==> config.mk <==
export PLATFORM = asap7
export DESIGN_NAME = fetch_stage_flat
export DESIGN_NICKNAME = d
export VERILOG_FILES = /design/src/rtl/cpu_pkg.sv /design/src/rtl/fetch_stage_if.sv /design/src/rtl/fetch_skid_buf.sv /design/src/rtl/fetch_stage.sv /design/src/flat_wrapper.sv
export SDC_FILE = /design/constraint.sdc
export NUM_CORES = 1
export LEC_CHECK = 0
export BUFFER_PORTS_ARGS = -buffer_cell BUFx2_ASAP7_75t_R
export CORE_MARGIN = 1
export CORE_UTILIZATION = 25
export CORNER = WC
export DETAILED_ROUTE_END_ITERATION = 12
export GPL_TIMING_DRIVEN = 0
export PLACE_DENSITY = 0.46
export SLEW_MARGIN = 20
export SYNTH_ARGS = -nofsm -noshare
export SYNTH_HDL_FRONTEND = slang
export SYNTH_HIERARCHICAL = 1
export SYNTH_MINIMUM_KEEP_SIZE = 0
export SYNTH_SLANG_ARGS = --single-unit
==> constraint.sdc <==
# times in ps, capacitances in fF
create_clock -name clk -period 830 [get_ports clk]
set_clock_uncertainty 5 [all_clocks]
set_input_delay 166 -clock clk [delete_from_list [all_inputs] [get_ports clk]]
set_output_delay 166 -clock clk [all_outputs]
set_load 2 [all_outputs]
==> src/rtl/cpu_pkg.sv <==
// rtl/cpu_pkg.sv - shared CPU types and constants for the fetch stage
package cpu_pkg;
  localparam int          INST_W           = 32;
  localparam logic [31:0] PC_INC           = 32'd4;
  localparam logic [31:0] RESET_PC_DEFAULT = 32'h0000_0000;

  typedef enum logic [1:0] {
    ST_REQ,
    ST_DROP,
    ST_HOLD,
    ST_HALT
  } fetch_state_e;
endpackage

==> src/rtl/fetch_stage_if.sv <==
// rtl/fetch_stage_if.sv - instruction memory req/ack bus between fetch and imem
interface fetch_stage_if;
  logic        imem_req;
  logic [31:0] imem_addr;
  logic        imem_ack;
  logic [31:0] imem_rdata;

  modport master (
    output imem_req,
    output imem_addr,
    input  imem_ack,
    input  imem_rdata
  );

  modport slave (
    input  imem_req,
    input  imem_addr,
    output imem_ack,
    output imem_rdata
  );
endinterface

==> src/rtl/fetch_skid_buf.sv <==
// rtl/fetch_skid_buf.sv - one-entry {pc, inst} buffer that absorbs a fetch during a stall
module fetch_skid_buf
  import cpu_pkg::*;
(
  input  logic              clk,
  input  logic              rst,
  input  logic              load_i,
  input  logic              clear_i,
  input  logic [31:0]       pc_i,
  input  logic [INST_W-1:0] inst_i,
  output logic              full_o,
  output logic [31:0]       pc_o,
  output logic [INST_W-1:0] inst_o
);
  logic              full_q;
  logic [31:0]       pc_q;
  logic [INST_W-1:0] inst_q;

  always_ff @(posedge clk) begin
    if (rst) begin
      full_q <= 1'b0;
      pc_q   <= '0;
      inst_q <= '0;
    end else if (clear_i) begin
      full_q <= 1'b0;
    end else if (load_i) begin
      full_q <= 1'b1;
      pc_q   <= pc_i;
      inst_q <= inst_i;
    end
  end

  assign full_o = full_q;
  assign pc_o   = pc_q;
  assign inst_o = inst_q;
endmodule

==> src/rtl/fetch_stage.sv <==
// rtl/fetch_stage.sv - MIPS instruction fetch: PC, single-outstanding imem requests, skid, redirect
// Optional zero-instruction halt detection is built with FETCH_HALT_DETECT_EN.
module fetch_stage
  import cpu_pkg::*;
#(
  parameter logic [31:0] RESET_PC = RESET_PC_DEFAULT
) (
  input  logic              clk,
  input  logic              rst,
  input  logic              stall,
  input  logic              redirect,
  input  logic [31:0]       redirect_pc,
  fetch_stage_if.master     imem,
  output logic              if_valid,
  output logic [31:0]       if_pc,
  output logic [31:0]       if_pc4,
  output logic [INST_W-1:0] if_inst,
  output logic              halt
);
  fetch_state_e      state_q, state_d;
  logic [31:0]       pc_q, pc_d, pend_pc_q, pend_pc_d;
  logic              if_valid_q, if_valid_d;
  logic [31:0]       if_pc_q, if_pc_d, if_pc4_q, if_pc4_d;
  logic [INST_W-1:0] if_inst_q, if_inst_d;
  logic              skid_load, skid_clear, skid_full;
  logic [31:0]       skid_pc;
  logic [INST_W-1:0] skid_inst;
  logic              slot_free, present;
  logic [31:0]       ld_pc;
  logic [INST_W-1:0] ld_inst;
`ifdef FETCH_HALT_DETECT_EN
  logic              halt_q, halt_d;
`endif

  fetch_skid_buf u_skid (
    .clk     (clk),
    .rst     (rst),
    .load_i  (skid_load),
    .clear_i (skid_clear),
    .pc_i    (pc_q),
    .inst_i  (imem.imem_rdata),
    .full_o  (skid_full),
    .pc_o    (skid_pc),
    .inst_o  (skid_inst)
  );

  assign slot_free      = !if_valid_q || !stall;
  assign imem.imem_req  = !rst && (state_q == ST_REQ || state_q == ST_DROP);
  assign imem.imem_addr = pc_q;

  always_comb begin
    state_d    = state_q;
    pc_d       = pc_q;
    pend_pc_d  = pend_pc_q;
    if_valid_d = if_valid_q;
    if_pc_d    = if_pc_q;
    if_pc4_d   = if_pc4_q;
    if_inst_d  = if_inst_q;
    skid_load  = 1'b0;
    skid_clear = 1'b0;
    present    = 1'b0;
    ld_pc      = pc_q;
    ld_inst    = imem.imem_rdata;
`ifdef FETCH_HALT_DETECT_EN
    halt_d     = halt_q;
`endif
    if (redirect) begin
      if_valid_d = 1'b0;
      skid_clear = 1'b0 | 1'b1;
      case (state_q)
        ST_REQ: begin
          // An unacked request must stay on the bus, so park the target until the late ack.
          if (imem.imem_ack) begin
            pc_d = redirect_pc;
          end else begin
            pend_pc_d = redirect_pc;
            state_d   = ST_DROP;
          end
        end
        ST_DROP: begin
          if (imem.imem_ack) begin
            pc_d    = redirect_pc;
            state_d = ST_REQ;
          end else begin
            pend_pc_d = redirect_pc;
          end
        end
        default: begin
          pc_d    = redirect_pc;
          state_d = ST_REQ;
        end
      endcase
`ifdef FETCH_HALT_DETECT_EN
      halt_d = 1'b0;
`endif
    end else begin
      case (state_q)
        ST_REQ: begin
          if (imem.imem_ack) begin
            pc_d = pc_q + PC_INC;
            if (slot_free) begin
              present = 1'b1;
            end else begin
              skid_load = 1'b1;
              state_d   = ST_HOLD;
            end
          end else if (slot_free) begin
            if_valid_d = 1'b0;
          end
        end
        ST_DROP: begin
          if_valid_d = 1'b0;
          if (imem.imem_ack) begin
            pc_d    = pend_pc_q;
            state_d = ST_REQ;
          end
        end
        ST_HOLD: begin
          if (slot_free && skid_full) begin
            present    = 1'b1;
            ld_pc      = skid_pc;
            ld_inst    = skid_inst;
            skid_clear = 1'b1;
            state_d    = ST_REQ;
          end
        end
        default: begin
          if (slot_free) if_valid_d = 1'b0;
        end
      endcase
      if (present) begin
        if_valid_d = 1'b1;
        if_pc_d    = ld_pc;
        if_pc4_d   = ld_pc + PC_INC;
        if_inst_d  = ld_inst;
`ifdef FETCH_HALT_DETECT_EN
        if (ld_inst == '0) begin
          state_d = ST_HALT;
          halt_d  = 1'b1;
        end
`endif
      end
    end
  end

  always_ff @(posedge clk) begin
    if (rst) begin
      state_q    <= ST_REQ;
      pc_q       <= RESET_PC;
      pend_pc_q  <= '0;
      if_valid_q <= 1'b0;
      if_pc_q    <= '0;
      if_pc4_q   <= '0;
      if_inst_q  <= '0;
    end else begin
      state_q    <= state_d;
      pc_q       <= pc_d;
      pend_pc_q  <= pend_pc_d;
      if_valid_q <= if_valid_d;
      if_pc_q    <= if_pc_d;
      if_pc4_q   <= if_pc4_d;
      if_inst_q  <= if_inst_d;
    end
  end

`ifdef FETCH_HALT_DETECT_EN
  always_ff @(posedge clk) begin
    if (rst) halt_q <= 1'b0;
    else     halt_q <= halt_d;
  end
  assign halt = halt_q;
`else
  assign halt = 1'b0;
`endif

  assign if_valid = if_valid_q;
  assign if_pc    = if_pc_q;
  assign if_pc4   = if_pc4_q;
  assign if_inst  = if_inst_q;
endmodule

==> src/flat_wrapper.sv <==
// flat-port wrapper written by rule: the top's interface ports become plain ports
module fetch_stage_flat import cpu_pkg::*;
#(
  parameter logic [31:0] RESET_PC = RESET_PC_DEFAULT
)
  (clk, rst, stall, redirect, redirect_pc, if_valid, if_pc, if_pc4, if_inst, halt, imem_imem_req, imem_imem_addr, imem_imem_ack, imem_imem_rdata);
  fetch_stage_if imem_i ();
  input  logic clk;
  input  logic rst;
  input  logic stall;
  input  logic redirect;
  input  logic [31:0] redirect_pc;
  output logic if_valid;
  output logic [31:0] if_pc;
  output logic [31:0] if_pc4;
  output logic [INST_W-1:0] if_inst;
  output logic halt;
  output wire logic [$bits(imem_i.imem_req)-1:0] imem_imem_req;
  output wire logic [$bits(imem_i.imem_addr)-1:0] imem_imem_addr;
  input wire logic [$bits(imem_i.imem_ack)-1:0] imem_imem_ack;
  input wire logic [$bits(imem_i.imem_rdata)-1:0] imem_imem_rdata;
  assign imem_imem_req = imem_i.imem_req;
  assign imem_imem_addr = imem_i.imem_addr;
  assign imem_i.imem_ack = imem_imem_ack;
  assign imem_i.imem_rdata = imem_imem_rdata;
  fetch_stage #(.RESET_PC(RESET_PC)) u_core (.clk(clk), .rst(rst), .stall(stall), .redirect(redirect), .redirect_pc(redirect_pc), .imem(imem_i), .if_valid(if_valid), .if_pc(if_pc), .if_pc4(if_pc4), .if_inst(if_inst), .halt(halt));
endmodule
==> impl_results.md, run 1 <==
- Status: completed
- Nature of the critical path endpoint: output pin
- Chip width: between 20 and 30 µm
- Initial DRT Pass Iterations: 6
- Post-cts sizing count: 0
- Post-layout util: 0.288
- Pwr per Cell Area: ~2800 mW/mm²
- Vias: 14400
- Max FO, Critical Path: 10
- Rows: around 100
- Worst skew pair latency: 127 ps
- Seq cells post-synth: ~230
- Slew HR: 0.507
- Maximum VDD drop: 1250 µV
- Worst EP required: 659 ps
- Die Area: 878 µm²
- Nets: 1896
- Worst r2r src: u_core/state_q[0]
- Synthesized Nets: 1680
- HP Start: u_core/if_pc[4]
- Synth unique cells: between 40 and 50
- CP max stage cell: BUFx2
- CTS tree: done
- Fin crit share: 0.936
- CP most frequent cell: BUFx2
- R2r setup slk: about 140 ps
- Worst setup path category: in -> out
- Worst EP arrival: 606 ps
- Worst r2r dst: u_core/u_skid/pc_o[1]
- First-pass GRT wire length: 8.32 mm
- Pleak: 3220 nW
- Final setup fails: 0
- Chip Height: 29.6 µm
- Setup bufs post-CTS: 0
- Share of layout cells above drive strength 1: 0.496
- Global Route Usage Sum: 0.0788
- Number of global-route vias before repair: 12800
- TritonCTS Buffers: 16
- Final setup margin: 53.4 ps
- Final GP Congestion: roughly 0.57
- CP Depth: 7
- F_max: 1290 MHz
- Hold Path Cell Cnt: 1
- Cell Area, Synth: 191 µm²
- Worst Hold Class: reg -> reg
- Port Buffers: 198
- Gr ovfl total: 0
- Core Area: 760 µm²
- Post-synthesis async set-or-reset flop share: 0
- Crit path buf inv count: 6
- Drt drc: 0
- CTS max path bufs: 3
- Post-DP HPWL: about 4.6 mm
- Commonest non-fill, non-tap cell in the layout: BUFx2
- Final Hold Fails: 0
- Syn avg cell area: 0.118 µm²
- Slowest Stage Delay on Critical Path: ~90 ps
- Unrepaired setup endpoints after global routing: no
- Routed len/inst: 2.82 µm
- Starting Density: 0.251
- Worst slack at placement: 44.2 ps
- Syn. warnings: 34
- CTS root buffer: BUFx8
- Max_cap viols: 0
- Reg2Reg Depth: 12
- Gate Count Post-Synth: between 1500 and 2000
- Sequential area share after synthesis: 0.345
- CTS Hold Bufs: 0
- ANT nets after route: 0
- Max-slew violations: 0
- Total negative slack: 0 ps
- H-tree depth: 1
- Main synth FF type: DFFHQNx1
- CP startpoint kind: input port
- Filler cells: 3637
- Worst slew pin tran: approximately 160 ps
- CTS Sinks: 226
- # diodes: 0
- Initial DRC count: 287
- Crit-path cells: BUFx2, INVx1, BUFx2, BUFx2, BUFx2, AND2x2, BUFx2
- Routed WL: 5.90 mm
- Pin count of the biggest net entering global routing: 21
- Worst Hold End: u_core/if_pc[4]
- Area growth syn-to-layout: 14.8%
- Clock slew at reported path FFs: 22 ps
- Largest delay share family, worst path: buffers and inverters
- Fin crit period: 777 ps
- DR vias/cell: 6.88
- IO Pins: 200
- Commonest non-fill, non-tap cells in the layout: BUFx2 (408), DFFHQNx1 (226), INVx1 (225)
how the worst max path moves through the flow:
| stage | end | from | slack (ps) |
|---|---|---|---|
| floorplan | u_core/imem.imem_addr[31] | u_core/imem.imem_addr[4] | 219 |
| global placement | imem_imem_req | rst | 37 |
| detailed placement | imem_imem_req | rst | 44 |
| CTS | imem_imem_req | rst | 44 |
| global route | imem_imem_req | rst | 28 |
| finish | imem_imem_req | rst | 53 |
worst reg2reg max path: cells and delay by family, from the launching register on:
kind            cells  stage delay [ps]
compound gates      2              107
buf+inv             7              358
simple gates        3              128
flops               1               75
area by class of cell:
cell class / instances / area, µm² / area share
sequential: 226 / 65.9 / 0.301
timing repair buffer: 198 / 14.4 / 0.0659
clock inverter: 2 / 0.175 / 0.000799
tie: 1 / 0.0437 / 0.000200
buffer: 285 / 25.9 / 0.118
clock buffer: 26 / 6.20 / 0.0283
multi-input combinational: 872 / 88.9 / 0.406
inverter: 227 / 10.0 / 0.0457
tap: 256 / 7.46 / 0.0341
sequential cells by signal, indices dropped and copies added (netlist names):
register,count
u_core/if_inst,32
u_core/if_pc,32
u_core/imem.imem_addr,32
u_core/pend_pc_q,32
u_core/u_skid/inst_o,32
u_core/u_skid/pc_o,32
u_core/if_pc4,30
u_core/state_q,2
u_core/if_valid,1
u_core/u_skid/full_o,1
per-layer routing:
| layer | wire [µm] | track usage | share of wire | up-vias |
|---|---|---|---|---|
| M7 | 0 | 0 | 0 | - |
| M6 | 0 | 0 | 0 | 0 |
| M4 | 392 | 0.0211 | 0.066 | 158 |
| M1 | - | - | - | 5637 |
| M5 | 211 | 0.0165 | 0.036 | 0 |
| M2 | 2570 | 0.189 | 0.44 | 7924 |
| M3 | 2730 | 0.156 | 0.46 | 675 |
power by group:
group / total, mW / internal [mW] / switching (mW)
logic: 0.109 / 0.0528 / 0.0541
clock network: 0.218 / 0.120 / 0.0975
registers: 0.279 / 0.270 / 0.00779
total: 0.606 / 0.443 / 0.159
cells by family (layout without fill, tap and decap cells):
kind of cell,Yosys count,in the layout,synth area share
compound gates,404,404,0.235
xor+xnor,24,24,0.0203
fa+ha+maj,1,1,0.000688
buf+inv,512,738,0.188
flops,226,226,0.345
other cells,1,1,0.000229
simple gates,443,443,0.210
synthesized netlist by cell type, types with 2 or more instances:
cell type / n / share of area
AND2x2: 79 / 0.036
AND3x1: 29 / 0.013
AND4x1: 13 / 0.0070
AND5x1: 5 / 0.0031
AO21x1: 107 / 0.049
AO221x1: 7 / 0.0053
AO32x1: 7 / 0.0043
AOI211x1: 11 / 0.010
AOI21x1: 12 / 0.0073
AOI22x1: 4 / 0.0031
BUFx12f: 2 / 0.0028
BUFx2: 207 / 0.079
BUFx3: 13 / 0.0060
BUFx6f: 63 / 0.048
DFFHQNx1: 226 / 0.35
INVx1: 225 / 0.052
NAND2x1: 90 / 0.041
NAND3x1: 4 / 0.0034
NOR2x1: 31 / 0.014
NOR3x1: 2 / 0.0017
OA211x2: 201 / 0.12
OA21x2: 29 / 0.016
OAI21x1: 20 / 0.012
OR2x2: 55 / 0.025
OR2x4: 2 / 0.0012
OR3x1: 116 / 0.053
OR4x1: 8 / 0.0043
OR4x2: 2 / 0.0012
OR5x1: 3 / 0.0018
XNOR2x2: 18 / 0.015
XOR2x2: 5 / 0.0042
per-stage QoR:
stage | power [mW] | std cells | hold slack [ps] | cell area, µm²
2_1_floorplan | 0.364 | 1611 | 77.5 | 191
3_3_place_gp | 0.397 | 2065 | 81.3 | 213
3_5_place_dp | 0.397 | 2065 | 80.2 | 213
4_1_cts | 0.611 | 2093 | 82.5 | 219
5_1_grt | 0.624 | 2093 | 85.6 | 219
6_report | 0.606 | 2093 | 80.9 | 219
(Power assumes the default switching activity.)
==> inputs of run 2 (changes only) <==
Settings changed: CORE_UTILIZATION 25 to 50, MAX_ROUTING_LAYER from default to M5, PLACE_DENSITY 0.46 to 0.74.
==> run 2 against run 1 <==
Fmax down 0.25%; sequential cell count unchanged; combinational power is essentially flat; power down 1.1%; critical endpoint unchanged; non-clock buffer count unchanged; register-to-register slack gained 15 ps; final cell count shrank 4.3%.
==> impl_results.md, run 2 (same netlist as run 1, synthesis figures left out) <==
- Status: completed
- Area growth syn-to-layout: 13.5%
- CP max stage cell: BUFx2
- Commonest non-fill, non-tap cells in the layout: BUFx2 (416), DFFHQNx1 (226), INVx1 (225)
- TritonCTS Buffers: 29 (+13)
- Commonest non-fill, non-tap cell in the layout: BUFx2
- Fin crit period: 779 ps (+1.97 ps)
- M4 WL post-DR: 470 µm (+20%)
- Initial DRT Pass Iterations: 4 (-2)
- Total negative slack: 0 ps (unchanged)
- Drt drc: 0 (unchanged)
- Rows: 72 (-29%)
- Power, Total: 599 µW (-1.1%)
- F_max: 1280 MHz (-0.25%)
- Post-DP HPWL: 3.74 mm (-19%)
- Worst slew pin tran: 159 ps (+1.08 ps)
- Setup bufs post-CTS: 0 (unchanged)
- Pin count of the biggest net entering global routing: 14 (-33%)
- Slowest Stage Delay on Critical Path: 91 ps (about the same)
- ANT nets after route: 0 (unchanged)
- Routed WL: 4.82 mm (-18%)
- CTS Sinks: 226 (unchanged)
- Pleak: 3210 nW (-0.18%)
- Number of global-route vias before repair: 13000 (+1.4%)
- Starting Density: 0.503 (+0.252)
- Crit-path cells: BUFx2, INVx1, BUFx2, BUFx2, BUFx2, AND2x2, BUFx2
- Power share of the combinational group: 0.179 (-0.002)
- Max-slew violations: 0 (unchanged)
- Worst skew pair latency: 152 ps (+24 ps)
- Routed len/inst: 2.41 µm (-15%)
- Nature of the critical path endpoint: output pin
- Final GP Congestion: 0.694 (+21%)
- IO Pins: 200 (unchanged)
- Max FO, Critical Path: 10 (unchanged)
- CP most frequent cell: BUFx2
- CTS tree: done
- Fin crit share: 0.938 (+0.00237)
- Chip width: 21.5 µm (-27%)
- CTS max path bufs: 3 (unchanged)
- Psw: 152 µW (-4.9%)
- Global Route Usage Sum: 0.159 (+0.0804)
- H-tree depth: 1 (unchanged)
- CTS root buffer: BUFx4
- M2 wire length: 1.92 mm (-25%)
- Placed Cells incl. Taps: 1953 (-5.4%)
- First-pass GRT wire length: 7.16 mm (-14%)
- Pwr per Cell Area: 2770 mW/mm² (about the same)
- Worst EP required: 659 ps (about the same)
- Worst EP arrival: 608 ps (+2 ps)
- Core Area: 379 µm² (-50%)
- Net Sw Frac: 0.253 (-0.00995)
- Nets: 1909 (+0.69%)
- Post-route insts no fill: 2003 (-4.3%)
- CP startpoint kind: input port
- Worst Hold Class: in -> reg
- Reg power frac: 0.464 (+0.004)
- Final Hold Fails: 0 (unchanged)
- WL M3: 2.27 mm (-17%)
- Maximum VDD drop: 889 µV (-29%)
- DR vias/cell: 7.35 (+6.9%)
- Fin Hold WS: 68.5 ps (-12.4 ps)
- Vias: 14700 (+2.3%)
- Unrepaired setup endpoints after global routing: no
- Port Buffers: 198 (unchanged)
- Chip Height: 21.5 µm (-27%)
- # diodes: 0 (unchanged)
- Int Power: 444 µW (+0.19%)
- Slew HR: 0.504 (-0.00336)
- Die Area: 464 µm² (-47%)
- Clock Power Share: 0.356 (-0.004)
- Worst setup path category: in -> out
- Final setup fails: 0 (unchanged)
- Post-cts sizing count: 0 (unchanged)
- CTS Hold Bufs: 0 (unchanged)
- Gr ovfl total: 0 (unchanged)
- Share of layout cells above drive strength 1: 0.502 (+0.00596)
- Clock slew at reported path FFs: 23 ps (about the same)
- Max_cap viols: 0 (unchanged)
- Initial DRC count: 326 (+14%)
run 2: worst max-delay path, delay by kind of cell:
| family | cells | cell delay (ps) |
|---|---|---|
| buffers and inverters | 6 | 381 |
| AND/OR/NAND/NOR | 1 | 51 |
run 2: final timing paths:
check / slack [ps] / cells past startpoint / endpoint / from
worst max-delay path: 51 / 7 / imem_imem_req / rst
worst min-delay path: 68 / 4 / u_core/imem.imem_addr[15] / redirect_pc[15]
worst max register to register: 154 / 12 / u_core/u_skid/inst_o[25] / u_core/state_q[0]
worst min register to register: 82 / 1 / u_core/if_pc[4] / u_core/if_pc[4]
run 2: layer usage:
metal / track usage / up-vias / part of all wire
M7: - / - / 0
M6: - / 0 / 0
M5: 0.0286 / 0 / 0.032
M4: 0.0263 / 166 / 0.098
M3: 0.245 / 1014 / 0.47
M2: 0.296 / 7875 / 0.40
M1: - / 5672 / -
run 2: through the flow:
stage	utilization	cell area [µm²]	setup WS, ps
after global routing	0.571	217	44.5
final	0.571	217	51.4
after global placement	0.553	209	61.0
after floorplan	-	191	219
after CTS	0.571	217	62.9
after detailed placement	0.553	209	62.6
run 2: final cells by class:
class                      instances  area, µm²
inverter                         227       10.0
clock buffer                      50       7.09
timing repair buffer             198       14.4
sequential                       226       65.9
buffer                           285       25.9
multi-input combinational        872       88.9
fill                            2100        162
tap                              144       4.20
tie                                1     0.0437
run 2: power groups by stage:
stage	clock (mW)	sequential, mW	combinational (mW)
finish	0.214	0.278	0.107
global route	0.224	0.279	0.112
CTS	0.215	0.278	0.107
detailed placement	0	0.286	0.107
global placement	0	0.286	0.106
floorplan	0	0.285	0.0791
==> inputs of run 3 (changes only) <==
Settings changed: SYNTH_HIERARCHICAL 1 to default, SYNTH_MINIMUM_KEEP_SIZE 0 to default.
==> run 3 against run 2 <==
Power increased by 3.7%; utilization increased by 0.93 points; hold slack improved by 12 ps; sequential share of layout area increased by 0.98 points; final cell count decreased by 5.9%; non-clock buffer count decreased by 12; worst setup slack improved by 110 ps; fmax increased by 16%; largest power group unchanged; highest routed layer unchanged.
==> impl_results.md, run 3 <==
- Area growth syn-to-layout: 14.4%
- Pwr per Cell Area: 2960 mW/mm² (+7.0%)
- Sequential area share after synthesis: 0.359 (+0.0140)
- Initial DRC count: 370 (+13%)
- Crit-path cells: BUFx2, INVx1, BUFx2, BUFx2, AND2x2, BUFx2
- Vias: 14400 (-2.0%)
- Worst setup path category: in -> out
- CP startpoint kind: input port
- Placed Area: 202 µm² (-3.6%)
- Unrepaired setup endpoints after global routing: no
- Worst Hold Class: reg -> reg
- Filler cells: 1959 (-6.7%)
- Commonest cells in the netlist: BUFx2 (268), DFFHQNx1 (226), NAND2x1 (192)
- DR vias/cell: 7.66 (+4.1%)
- First-pass GRT wire length: 7.13 mm (-0.39%)
- Post-DP HPWL: 3.75 mm (+0.17%)
- Worst EP arrival: 501 ps (-106 ps)
- Register area: 65.9 µm² (unchanged)
- Slew HR: 0.586 (+0.0818)
- Fraction of the mapped netlist area in adder cells: 0 (-0.000688)
- CTS max path bufs: 3 (unchanged)
- Final GP Congestion: 0.698 (+0.56%)
- Post-synthesis compound-gate area fraction: 0.275 (+0.0396)
- Dominant cell type by area after synthesis: DFFHQNx1
- Nets: 1794 (-6.0%)
- Commonest non-fill, non-tap cell in the layout: BUFx2
- Max-slew violations: 0 (unchanged)
- Pleak: 2820 nW (-12%)
- Main synth FF type: DFFHQNx1
- Fin crit share: 0.810 (-0.128)
- Crit path buf inv count: 5 (-1)
- Clock slew at reported path FFs: 24 ps (about the same)
- Chip width: 21.1 µm (-1.8%)
- Max FO, Critical Path: 10 (unchanged)
- Fin crit period: 672 ps (-106 ps)
- Dominant cells by area after synthesis: DFFHQNx1 (36%), OA211x2 (12%), BUFx2 (11%), NAND2x1 (9.2%), AOI211x1 (4.7%)
- Drt drc: 0 (unchanged)
- CTS Hold Bufs: 0 (unchanged)
- Fin Hold WS: 80.1 ps (+11.6 ps)
- Slowest Stage Delay on Critical Path: 83 ps (-7 ps)
- Worst slew pin tran: 133 ps (-26.2 ps)
- Synth unique cells: 35 (-24%)
- Post-cts sizing count: 0 (unchanged)
- Core Area: 361 µm² (-4.7%)
- Final instance area: 210 µm² (-3.1%)
- Seq cells post-synth: 226 (unchanged)
- CTS tree: done
- Initial DRT Pass Iterations: 4 (unchanged)
- Nature of the critical path endpoint: output pin
- Routed len/inst: 2.54 µm (+5.7%)
- F_max: 1490 MHz (+16%)
- Routed WL: 4.79 mm (-0.52%)
- Gr ovfl total: 0 (unchanged)
- R2r setup slk: 196 ps (+42 ps)
- Max_cap viols: 0 (unchanged)
- # diodes: 0 (unchanged)
- Final setup margin: 158 ps (+106 ps)
- Port Buffers: 197 (-0.51%)
- Chip Height: 21.1 µm (-1.8%)
- Setup bufs post-CTS: 0 (unchanged)
- Largest delay share family, worst path: buffers and inverters
- CTS Sinks: 226 (unchanged)
- Pin count of the biggest net entering global routing: 14 (unchanged)
- Most frequent cell after synthesis: BUFx2
- Syn. warnings: 1 (-97%)
- Power, Total: 621 µW (+3.7%)
- Maximum VDD drop: 1160 µV (+31%)
- Post-synthesis async set-or-reset flop share: 0 (unchanged)
- Xor and xnor area share after synthesis: 0.0210 (+0.000742)
- Commonest non-fill, non-tap cells in the layout: BUFx2 (470), DFFHQNx1 (226), NAND2x1 (192)
- Largest family of logic cells by synthesized area: compound AO/OA/AOI/OAI gates
- Gate Count Post-Synth: 1497 (-7.1%)
- Total negative slack: 0 ps (unchanged)
- Top-area cell type share of the netlist area: 0.359 (+0.0140)
- CP most frequent cell: BUFx2
- Syn avg cell area: 0.122 µm² (+3.4%)
- Starting Density: 0.508 (+0.00404)
- Final setup fails: 0 (unchanged)
- Number of global-route vias before repair: 12600 (-2.9%)
- Worst slack at placement: 130 ps (+67.2 ps)
- Multi-input gate area: 90.8 µm² (+2.1%)
- Status: completed
- Simple-gate share of the synthesized area: 0.199 (-0.0105)
- Rows: 70 (-2.8%)
- CP max stage cell: BUFx2
- CTS root buffer: BUFx4
- Global Route Usage Sum: 0.162 (+0.00320)
- Cell Area, Synth: 183 µm² (-3.9%)
- H-tree depth: 1 (unchanged)
- Final Hold Fails: 0 (unchanged)
- Synthesized Nets: 1566 (-6.8%)
- Die Area: 447 µm² (-3.5%)
- ANT nets after route: 0 (unchanged)
- Worst EP required: 659 ps (about the same)
- TritonCTS Buffers: 29 (unchanged)
- Share of layout cells above drive strength 1: 0.472 (-0.0308)
- IO Pins: 200 (unchanged)
- Worst skew pair latency: 149 ps (-3 ps)
[run 3: worst paths after layout]
check                     start                 end  depth (start not counted)
max                         rst       imem_imem_req                          6
min reg2reg  u_core.if_inst[11]  u_core.if_inst[11]                          1
max reg2reg   u_core.state_q[0]  u_core.if_inst[12]                          9
min          u_core.if_inst[11]  u_core.if_inst[11]                          1
[run 3: layout make-up]
type / instances / area share
buffer: 274 / 0.0962
clock buffer: 51 / 0.0380
inverter: 147 / 0.0307
multi-input combinational: 849 / 0.433
sequential: 226 / 0.314
tap: 140 / 0.0195
tie: 1 / 0.000209
timing repair buffer: 197 / 0.0685
[run 3: cells by family (layout without fill, tap and decap cells)]
group / after synthesis / after routing
compound gates: 421 / 421
xor+xnor: 24 / 24
buf+inv: 421 / 669
flops: 226 / 226
other cells: 1 / 1
simple gates: 404 / 404
[run 3: metrics by stage]
step | instances | util
after floorplan | 1497 | -
after global placement | 1834 | 0.559
after detailed placement | 1834 | 0.559
after CTS | 1885 | 0.581
after global routing | 1885 | 0.581
final | 1885 | 0.581
[run 3: layer usage]
metal	track usage	wire length [µm]	vias to the layer above
M4	0.0271	548	135
M1	-	-	5459
M3	0.251	2260	1013
M7	-	0	-
M2	0.306	1870	7825
M5	0.0219	116	0
M6	-	0	0
[run 3: power breakdown]
| part | switching [mW] | leakage [nW] | internal, mW |
|---|---|---|---|
| Combinational | 0.0530 | 2070 | 0.0505 |
| Clock | 0.0927 | 147 | 0.140 |
| Sequential | 0.0103 | 602 | 0.272 |
| Total | 0.156 | 2820 | 0.463 |
